**src/rtl/eth_mdio_pkg.sv**
```systemverilog
// rtl/eth_mdio_pkg.sv - shared constants and FSM state type for the MDIO responder
package eth_mdio_pkg;

  localparam int PHYAD_W = 5;
  localparam int REGAD_W = 5;
  localparam int DATA_W  = 16;

  localparam logic [1:0] OP_READ  = 2'b10;
  localparam logic [1:0] OP_WRITE = 2'b01;

  typedef enum logic [3:0] {
    ST_IDLE,
    ST_ST,
    ST_OP,
    ST_PHYAD,
    ST_REGAD,
    ST_TA,
    ST_WDATA,
    ST_RDATA,
    ST_SKIP
  } mdio_state_t;

endpackage

```
**src/rtl/eth_mdio_responder_if.sv**
```systemverilog
// rtl/eth_mdio_responder_if.sv - register-file bus between the responder and its 32x16 register file
interface eth_mdio_responder_if;
  import eth_mdio_pkg::*;

  logic [REGAD_W-1:0] RegAddr;
  logic               RegRdEn;
  logic [DATA_W-1:0]  RegRdData;
  logic               RegWrEn;
  logic [DATA_W-1:0]  RegWrData;

  modport master (
    output RegAddr, RegRdEn, RegWrEn, RegWrData,
    input  RegRdData
  );

  modport slave (
    input  RegAddr, RegRdEn, RegWrEn, RegWrData,
    output RegRdData
  );

endinterface

```
**src/rtl/eth_mdio_sync_edge.sv**
```systemverilog
// rtl/eth_mdio_sync_edge.sv - 2-flop synchronizers for Mdc/Mdi and the Mdc rising-edge sample strobe
module eth_mdio_sync_edge (
  input  logic Clk,
  input  logic Reset,
  input  logic Mdc,
  input  logic Mdi,
  output logic mdc_rise,
  output logic mdi_sync
);

  logic [1:0] mdc_ff;
  logic [1:0] mdi_ff;
  logic       mdc_d;

  always_ff @(posedge Clk or posedge Reset) begin
    if (Reset) begin
      mdc_ff <= '0;
      mdi_ff <= '0;
      mdc_d  <= 1'b0;
    end else begin
      mdc_ff <= {mdc_ff[0], Mdc};
      mdi_ff <= {mdi_ff[0], Mdi};
      mdc_d  <= mdc_ff[1];
    end
  end

  // Mdi takes the same two-flop path, so it lines up with the strobe.
  assign mdc_rise = mdc_ff[1] & ~mdc_d;
  assign mdi_sync = mdi_ff[1];

endmodule

```
**src/rtl/eth_mdio_responder.sv**
```systemverilog
// rtl/eth_mdio_responder.sv - clause-22 MDIO responder: decodes frames on the oversampled Mdc edge
// and issues single-cycle read/write strobes to a local register file.
module eth_mdio_responder
  import eth_mdio_pkg::*;
#(
  parameter logic [PHYAD_W-1:0] PHY_ADDR = 5'h01,
  parameter bit                 BCAST_EN = 1'b1,
  parameter int                 PRE_LEN  = 32,
  parameter bit                 NOPRE_OK = 1'b1
) (
  input  logic                  Clk,
  input  logic                  Reset,
  input  logic                  Mdc,
  input  logic                  Mdi,
  output logic                  Mdo,
  output logic                  MdoEn,
  eth_mdio_responder_if.master  reg_bus,
  output logic                  Busy,
  output logic                  FrameErr
);

  // Preamble count must be able to hold PRE_LEN itself.
  localparam int                PRE_W   = $clog2(PRE_LEN + 1);
  localparam logic [PRE_W-1:0]  PRE_MAX = PRE_W'(PRE_LEN);

  mdio_state_t         state;
  logic [PRE_W-1:0]    pre_cnt;
  logic [4:0]          bit_cnt;
  logic [1:0]          op;
  logic [DATA_W-1:0]   shreg;
  logic [DATA_W-1:0]   rd_sh;
  logic                rd_cap;
  logic                match;
  logic                last_ok;
  logic                s;
  logic                mdi;

  eth_mdio_sync_edge u_sync (
    .Clk      (Clk),
    .Reset    (Reset),
    .Mdc      (Mdc),
    .Mdi      (Mdi),
    .mdc_rise (s),
    .mdi_sync (mdi)
  );

  assign Busy = (state != ST_IDLE);

  always_ff @(posedge Clk or posedge Reset) begin
    if (Reset) begin
      state             <= ST_IDLE;
      pre_cnt           <= '0;
      bit_cnt           <= '0;
      op                <= '0;
      shreg             <= '0;
      rd_sh             <= '0;
      rd_cap            <= 1'b0;
      match             <= 1'b0;
      last_ok           <= 1'b0;
      Mdo               <= 1'b0;
      MdoEn             <= 1'b0;
      FrameErr          <= 1'b0;
      reg_bus.RegAddr   <= '0;
      reg_bus.RegRdEn   <= 1'b0;
      reg_bus.RegWrEn   <= 1'b0;
      reg_bus.RegWrData <= '0;
    end else begin
      reg_bus.RegRdEn <= 1'b0;
      reg_bus.RegWrEn <= 1'b0;
      FrameErr        <= 1'b0;
      rd_cap          <= reg_bus.RegRdEn;
      if (rd_cap) rd_sh <= reg_bus.RegRdData;

      if (s) begin
        case (state)
          ST_IDLE: begin
            if (mdi) begin
              if (pre_cnt < PRE_MAX) pre_cnt <= pre_cnt + 1'b1;
            end else begin
              pre_cnt <= '0;
              if (pre_cnt >= PRE_MAX || (NOPRE_OK && last_ok)) begin
                state   <= ST_ST;
                last_ok <= 1'b0;
              end
            end
          end
          ST_ST: begin
            bit_cnt <= '0;
            if (mdi) state <= ST_OP;
            else begin
              FrameErr <= 1'b1;
              state    <= ST_IDLE;
            end
          end
          ST_OP: begin
            op <= {op[0], mdi};
            if (bit_cnt == 5'd1) begin
              bit_cnt <= '0;
              if ({op[0], mdi} == OP_READ || {op[0], mdi} == OP_WRITE) state <= ST_PHYAD;
              else begin
                FrameErr <= 1'b1;
                state    <= ST_IDLE;
              end
            end else bit_cnt <= bit_cnt + 5'd1;
          end
          ST_PHYAD: begin
            shreg <= {shreg[DATA_W-2:0], mdi};
            if (bit_cnt == 5'd4) begin
              match   <= ({shreg[3:0], mdi} == PHY_ADDR) ||
                         (BCAST_EN && {shreg[3:0], mdi} == '0 && op == OP_WRITE);
              bit_cnt <= '0;
              state   <= ST_REGAD;
            end else bit_cnt <= bit_cnt + 5'd1;
          end
          ST_REGAD: begin
            shreg <= {shreg[DATA_W-2:0], mdi};
            if (bit_cnt == 5'd4) begin
              reg_bus.RegAddr <= {shreg[3:0], mdi};
              bit_cnt         <= '0;
              if (match) begin
                reg_bus.RegRdEn <= (op == OP_READ);
                state           <= ST_TA;
              end else state <= ST_SKIP;
            end else bit_cnt <= bit_cnt + 5'd1;
          end
          ST_TA: begin
            if (op == OP_READ) begin
              // Master has released the pad during TA bit 1; drive the TA 0 from here.
              MdoEn   <= 1'b1;
              Mdo     <= 1'b0;
              bit_cnt <= '0;
              state   <= ST_RDATA;
            end else begin
              shreg <= {shreg[DATA_W-2:0], mdi};
              if (bit_cnt == 5'd1) begin
                bit_cnt <= '0;
                if ({shreg[0], mdi} == 2'b10) state <= ST_WDATA;
                else begin
                  FrameErr <= 1'b1;
                  state    <= ST_IDLE;
                end
              end else bit_cnt <= bit_cnt + 5'd1;
            end
          end
          ST_WDATA: begin
            shreg <= {shreg[DATA_W-2:0], mdi};
            if (bit_cnt == 5'(DATA_W - 1)) begin
              reg_bus.RegWrData <= {shreg[DATA_W-2:0], mdi};
              reg_bus.RegWrEn   <= 1'b1;
              last_ok           <= 1'b1;
              state             <= ST_IDLE;
            end else bit_cnt <= bit_cnt + 5'd1;
          end
          ST_RDATA: begin
            if (bit_cnt == 5'(DATA_W)) begin
              MdoEn   <= 1'b0;
              Mdo     <= 1'b0;
              last_ok <= 1'b1;
              state   <= ST_IDLE;
            end else begin
              Mdo     <= rd_sh[DATA_W-1];
              rd_sh   <= {rd_sh[DATA_W-2:0], 1'b0};
              bit_cnt <= bit_cnt + 5'd1;
            end
          end
          ST_SKIP: begin
            // TA (2) plus data (16) belong to another PHY.
            if (bit_cnt == 5'd17) begin
              last_ok <= 1'b1;
              state   <= ST_IDLE;
            end else bit_cnt <= bit_cnt + 5'd1;
          end
          default: state <= ST_IDLE;
        endcase
      end
    end
  end

endmodule

```
**src/flat_wrapper.sv**
```systemverilog
// flat-port wrapper written by rule: the top's interface ports become plain ports
module eth_mdio_responder_flat import eth_mdio_pkg::*;
#(
  parameter logic [PHYAD_W-1:0] PHY_ADDR = 5'h01,
  parameter bit                 BCAST_EN = 1'b1,
  parameter int                 PRE_LEN  = 32,
  parameter bit                 NOPRE_OK = 1'b1
)
  (Clk, Reset, Mdc, Mdi, Mdo, MdoEn, Busy, FrameErr, reg_bus_RegAddr, reg_bus_RegRdEn, reg_bus_RegWrEn, reg_bus_RegWrData, reg_bus_RegRdData);
  eth_mdio_responder_if reg_bus_i ();
  input  logic Clk;
  input  logic Reset;
  input  logic Mdc;
  input  logic Mdi;
  output logic Mdo;
  output logic MdoEn;
  output logic Busy;
  output logic FrameErr;
  output wire logic [$bits(reg_bus_i.RegAddr)-1:0] reg_bus_RegAddr;
  output wire logic [$bits(reg_bus_i.RegRdEn)-1:0] reg_bus_RegRdEn;
  output wire logic [$bits(reg_bus_i.RegWrEn)-1:0] reg_bus_RegWrEn;
  output wire logic [$bits(reg_bus_i.RegWrData)-1:0] reg_bus_RegWrData;
  input wire logic [$bits(reg_bus_i.RegRdData)-1:0] reg_bus_RegRdData;
  assign reg_bus_RegAddr = reg_bus_i.RegAddr;
  assign reg_bus_RegRdEn = reg_bus_i.RegRdEn;
  assign reg_bus_RegWrEn = reg_bus_i.RegWrEn;
  assign reg_bus_RegWrData = reg_bus_i.RegWrData;
  assign reg_bus_i.RegRdData = reg_bus_RegRdData;
  eth_mdio_responder #(.PHY_ADDR(PHY_ADDR), .BCAST_EN(BCAST_EN), .PRE_LEN(PRE_LEN), .NOPRE_OK(NOPRE_OK)) u_core (.Clk(Clk), .Reset(Reset), .Mdc(Mdc), .Mdi(Mdi), .Mdo(Mdo), .MdoEn(MdoEn), .reg_bus(reg_bus_i), .Busy(Busy), .FrameErr(FrameErr));
endmodule
```
**config.mk**
```make
export PLATFORM = asap7
export DESIGN_NAME = eth_mdio_responder_flat
export DESIGN_NICKNAME = d
export VERILOG_FILES = /design/src/rtl/eth_mdio_pkg.sv /design/src/rtl/eth_mdio_responder_if.sv /design/src/rtl/eth_mdio_sync_edge.sv /design/src/rtl/eth_mdio_responder.sv /design/src/flat_wrapper.sv
export SDC_FILE = /design/constraint.sdc
export NUM_CORES = 1
export LEC_CHECK = 0
export BUFFER_PORTS_ARGS = -buffer_cell BUFx2_ASAP7_75t_R
export CORE_MARGIN = 1
export CORE_UTILIZATION = 37
export CORNER = TC
export DETAILED_ROUTE_END_ITERATION = 16
export GPL_TIMING_DRIVEN = 0
export PLACE_DENSITY = 0.67
export SLEW_MARGIN = 30
export SYNTH_ARGS = -nofsm -noshare
export SYNTH_HDL_FRONTEND = slang
export SYNTH_SLANG_ARGS = --single-unit
```
**constraint.sdc**
```tcl
# times in ps, capacitances in fF
create_clock -name Clk -period 440 [get_ports Clk]
set_clock_uncertainty 10 [all_clocks]
set_input_delay 88 -clock Clk [delete_from_list [all_inputs] [get_ports Clk]]
set_output_delay 88 -clock Clk [all_outputs]
set_load 2 [all_outputs]
```
==> results of run 1 <==
-- logic make-up (layout without fill, tap and decap cells) --
family | after synthesis | count (layout) | share of synthesized area (%)
AOI/OAI and AO/OA | 121 | 121 | 21.2
DFF | 82 | 82 | 49.6
buffers and inverters | 78 | 142 | 8.05
xor gates and xnor gates | 2 | 2 | 0.512
other | 1 | 82 | 0.0698
and+or+nand+nor | 134 | 134 | 20.6
-- through the flow --
step | instance area [sq um] | worst slack [ps] | total power [mW] | util, %
3_3_place_gp | 72.3 | 53.2 | 0.583 | 44.0
3_5_place_dp | 73.0 | 118 | 0.589 | 44.4
6_report | 75.1 | 101 | 0.732 | 45.6
4_1_cts | 75.1 | 99.2 | 0.734 | 45.6
5_1_grt | 75.1 | 90.5 | 0.760 | 45.6
2_1_floorplan | 66.2 | 128 | 0.549 | -
-- area by class of cell --
type                       count  area (sq um)  area share, %
sequential                    82          31.1           41.4
timing repair buffer          48          3.99           5.32
inverter                      54          2.43           3.24
tap                           94          2.74           3.65
clock buffer                  11          1.30           1.73
tie                           82          3.59           4.78
buffer                        24          2.64           3.52
multi-input combinational    257          26.5           35.3
clock inverter                 5         0.758           1.01
-- how the worst max path moves through the flow --
stage	depth (start not counted)	endpoint	slack, ps	from
final	5	Busy	101	u_core.state[2]
after global routing	5	Busy	90	u_core.state[2]
after CTS	5	Busy	99	u_core.state[2]
after detailed placement	7	u_core.rd_sh[14]	118	u_core.state[3]
after global placement	2	u_core.pre_cnt[0]	53	Reset
after floorplan	1	u_core.FrameErr	128	Reset
-- sequential cells by signal (all words and copies together) (netlist names), 2 cells and up --
name,count
u_core.shreg,15
u_core.op,2
u_core.u_sync.mdi_ff,2
u_core.reg_bus.RegWrData,16
u_core.pre_cnt,6
u_core.bit_cnt,5
u_core.reg_bus.RegAddr,5
u_core.u_sync.mdc_ff,2
u_core.rd_sh,16
u_core.state,4
-- worst max-delay path, stage by stage (launching register included) --
cell         delay [ps]
DFFASRHQNx1          62
BUFx6f               25
AND3x1               28
BUFx6f               22
NAND2x2              12
BUFx2                24
-- power by group through the flow --
stage	sequential, mW	combinational, mW	clock [mW]
CTS	0.275	0.309	0.151
detailed placement	0.281	0.308	0
global route	0.279	0.324	0.157
global placement	0.281	0.302	0
finish	0.275	0.310	0.147
floorplan	0.275	0.273	0
-- cell usage after synthesis, drive strengths merged --
cell / n
DFFASRHQN: 82
INV: 54
NAND2: 54
AOI21: 38
OA21: 28
AO21: 24
BUF: 24
AND2: 20
OA211: 15
AND3: 13
AND4: 12
OR3: 9
OR4: 9
NOR2: 6
OAI21: 5
AND5: 4
OR2: 4
AO22: 3
AO32: 3
AO221: 2
NOR3: 2
OAI22: 2
XNOR2: 2
AOI22: 1
OR5: 1
TIEHI: 1
-- routing by layer --
layer  vias up  wire, microns
M3         205            531
M1        1608              -
M4          32             75
M5           0             38
M2        2376            473
M6           0              0
M7           -              0
==> metrics.csv, run 1 <==
metric,value,unit
# DRC,0,
min-delay src,Mdi,
synth top area cells,"DFFASRHQNx1 (50%), NAND2x1 (7.4%), AOI21x1 (7.1%)",
DR vias/cell,6.42,
Clock Latency Late Sink,66,ps
max_slew headroom,66.7,%
total CTS buffers,9,
crit path launch type,register,
pin count of the biggest net entering global routing,32,
placed wire-length estimate,841,microns
First DRT Iteration DRCs,151,
Worst Hold Class,primary input to register,
peak supply drop,2810,uV
critical-path maximum fanout,10,
fraction of layout cells with a size suffix above 1,30.9,%
CTS resizes,0,
gpl congestion,0.565,
Unique masters post-synth,42,
Core Box Area,164,sq um
kind of critical path,register to output pin,
die width,15.0,microns
"commonest non-fill, non-tap cells in the layout","DFFASRHQNx1 (82), TIEHIx1 (82), BUFx2 (57)",
site row count,47,
DIE HEIGHT,15.0,microns
Pleak,58.4,nW
Ports,47,
clock root buffer,BUFx4,
Post-Syn Area,62.7,sq um
RSZ-0062 raised after global routing,false,
share of the synthesized area in the top cell type,49.6,%
PortBufs,46,
CTS sink cnt,82,
combinational share of power,42.4,%
P_sw,299,uW
WP data arrival,241,ps
DR WL/cell,1.70,microns
Routed Wire Length,1120,microns
actual slew at the worst max-slew pin,107,ps
FILL cells,814,
Area Overhead vs Synth,19.7,%
worst hold margin,8.82,ps
# diodes,0,
Yosys Warn Count,1,
Hold Crit Endpoint,u_core.u_sync.mdi_ff[0],
DR pass1 iterations,4,
R2R cell count,7,
Sw Ratio,40.9,%
via count,4221,
die area,226,sq um
Crit. End Element,output pin,
DRT antenna net count,0,
GR peak layer,M2,
leading area contributor after synthesis,DFFASRHQNx1,
postcts setup bufs,0,
TritonCTS clock tree,built,
Placed Instances,641,
Fmax,2950,MHz
R2R Setup Slk,116,ps
first-pass GRT wire length,1840,microns
Pins Over Slew Limit,0,
cts hold-fix bufs,0,
Final Critical Period,339,ps
max-cap viol count,0,
status,"finished, final reports clean",
global routing usage on M3,11.8,%
clock transition at the registers of the reported paths,27,ps
gr ovfl total,0,
Clk pwr share,20.0,%
pwr dens,9750,nW/um^2
reg-to-reg startpoint,u_core.state[3],
Final setup viols,0,
part of the power in registers,37.6,%
Nets,578,
Initial Utilization,38.1,%
GR Util All Layers,6.21,%
CP required,342,ps
Int Power,433,uW
GR Util M2,14.8,%
synthesis-stage register bit count,82,
M4 GRT Util,1.43,%
# H-tree levels,3,
Synth Instances,418,
fin crit share,77.0,%
Post-Layout Cell Count,657,
Setup TNS,0,ps
vias in the first global route,3904,
reg2reg end,u_core.rd_sh[14],
sequential share of the synthesized area,49.6,%
Hold Path Depth,1,
syn avg cell area,0.150,sq um
final hold vios,0,
Longest Clk Path Bufs,2,
Power figures use the tool's default switching activity.
==> run 2, diff against run 1 <==
clock period = 320 ps   (was 440 ps; I/O delays follow)
==> metrics.csv, run 2 (synthesized netlist as in run 1, its figures left out) <==
metric,value,unit
status,"finished, final reports clean",
kind of critical path,register to register,
Setup TNS,0,ps
max_slew headroom,66.6,%
vias in the first global route,3932,
GR Util All Layers,6.21,%
reg-to-reg startpoint,u_core.state[0],
Worst Hold Class,primary input to async pin,
Ports,47,
R2R cell count,8,
pin count of the biggest net entering global routing,32,
Largest regs,"u_core.rd_sh (16), u_core.reg_bus.RegWrData (16), u_core.shreg (15)",
Post-Layout Cell Count,671,
worst hold margin,3.51,ps
Pins Over Slew Limit,0,
critical-path maximum fanout,10,
CP required,357,ps
PortBufs,46,
worst stage delay on the critical path,68,ps
Longest Clk Path Bufs,2,
DR pass1 iterations,4,
RSZ-0062 raised after global routing,false,
R2R Setup Slk,8,ps
clock root buffer,BUFx4,
Core Box Area,164,sq um
gr ovfl total,0,
"critical path, cell by cell",BUFx6f -> NOR2x1 -> XNOR2x2 -> AO21x2 -> OR3x1 -> BUFx3 -> BUFx6f -> AOI21x1,
DRT antenna net count,0,
final instance area,76.3,sq um
# H-tree levels,3,
Nets,592,
die area,226,sq um
# diodes,0,
fraction of layout cells with a size suffix above 1,32.9,%
first-pass GRT wire length,1840,microns
Critical Path Sink,u_core.shreg[11],
final hold vios,0,
DIE HEIGHT,15.0,microns
Area Overhead vs Synth,21.7,%
Fmax,3200,MHz
Crit path top cell by count,BUFx6f,
WP data arrival,350,ps
Final Critical Period,312,ps
final core occ,46.4,%
"commonest non-fill, non-tap cells in the layout","DFFASRHQNx1 (82), TIEHIx1 (82), BUFx2 (60)",
DR WL/cell,1.68,microns
clock transition at the registers of the reported paths,28,ps
Pleak,60.3,nW
Routed Wire Length,1120,microns
pre-CTS WS,-1.74,ps
actual slew at the worst max-slew pin,107,ps
die width,15.0,microns
critical path's slowest cell,DFFASRHQNx1,
Setup WS post-layout,7.56,ps
pwr dens,13500,nW/um^2
fin crit share,97.6,%
CTS sink cnt,82,
gpl congestion,0.565,
crit path launch type,register,
via count,4261,
Final setup viols,0,
DR vias/cell,6.35,
site row count,47,
Tot Pwr,1.03,mW
peak supply drop,3870,uV
First DRT Iteration DRCs,149,
Crit. End Element,register,
Clock Latency Late Sink,66,ps
max-cap viol count,0,
# DRC,0,
placed inst area,73.0,sq um
Placed Instances,641,
Initial Utilization,38.1,%
TritonCTS clock tree,built,
total CTS buffers,9,
CP startpoint,u_core.state[0],
placed wire-length estimate,841,microns
reg2reg end,u_core.shreg[11],
[run 2: cell count changes in the layout (fill, tap and decap cells not counted), sizes merged]
cell / before / now
BUF: 83 / 97
[run 2: layout make-up]
cell class              count  area, sq um
repair buffers             62         5.18
multi-input cells         257         26.5
fillers                   820         88.2
plain buffers              24         2.67
tie cells                  82         3.59
clock buffers              11         1.30
clock inverters             5        0.758
flip-flops and latches     82         31.1
well taps                  94         2.74
inverters                  54         2.45
[run 2: per-layer routing]
layer	track usage (%)	wire (microns)	vias to the layer above
M7	0	0	-
M6	0	0	0
M5	2.52	37	0
M4	1.46	77	33
M3	11.8	540	199
M2	14.8	468	2392
M1	-	-	1637
[run 2: worst min path at each step]
stage	endpoint	start	cells after the start	slack [ps]
final	u_core.reg_bus.RegWrData[15]	Reset	2	4
after global placement	u_core.u_sync.mdi_ff[1]	u_core.u_sync.mdi_ff[0]	1	37
after floorplan	u_core.u_sync.mdc_ff[1]	u_core.u_sync.mdc_ff[0]	1	37
after detailed placement	u_core.u_sync.mdi_ff[1]	u_core.u_sync.mdi_ff[0]	1	37
after global routing	u_core.rd_sh[7]	Reset	2	2
after CTS	u_core.u_sync.mdc_ff[0]	Mdc	2	0.4
[run 2: repair_timing]
item                                   CTS  global route
resized for setup                        0             4
hold buffers                             3             1
setup endpoints to repair                8            33
gates cloned                             0             0
endpoints found under the hold margin    2             1
setup buffers                            1             9
[run 2: worst max-delay path: cells and delay by family (launching register included)]
kind / cells / cell delay, ps
AO/OA/AOI/OAI: 2 / 45
AND/OR/NAND/NOR: 2 / 48
buffers and inverters: 3 / 80
XOR/XNOR: 1 / 37
flip-flops: 1 / 68
[run 2: power by group]
part / switching [mW] / internal, mW
logic: 0.238 / 0.216
clock network: 0.117 / 0.0848
registers: 0.0619 / 0.314
total: 0.417 / 0.616
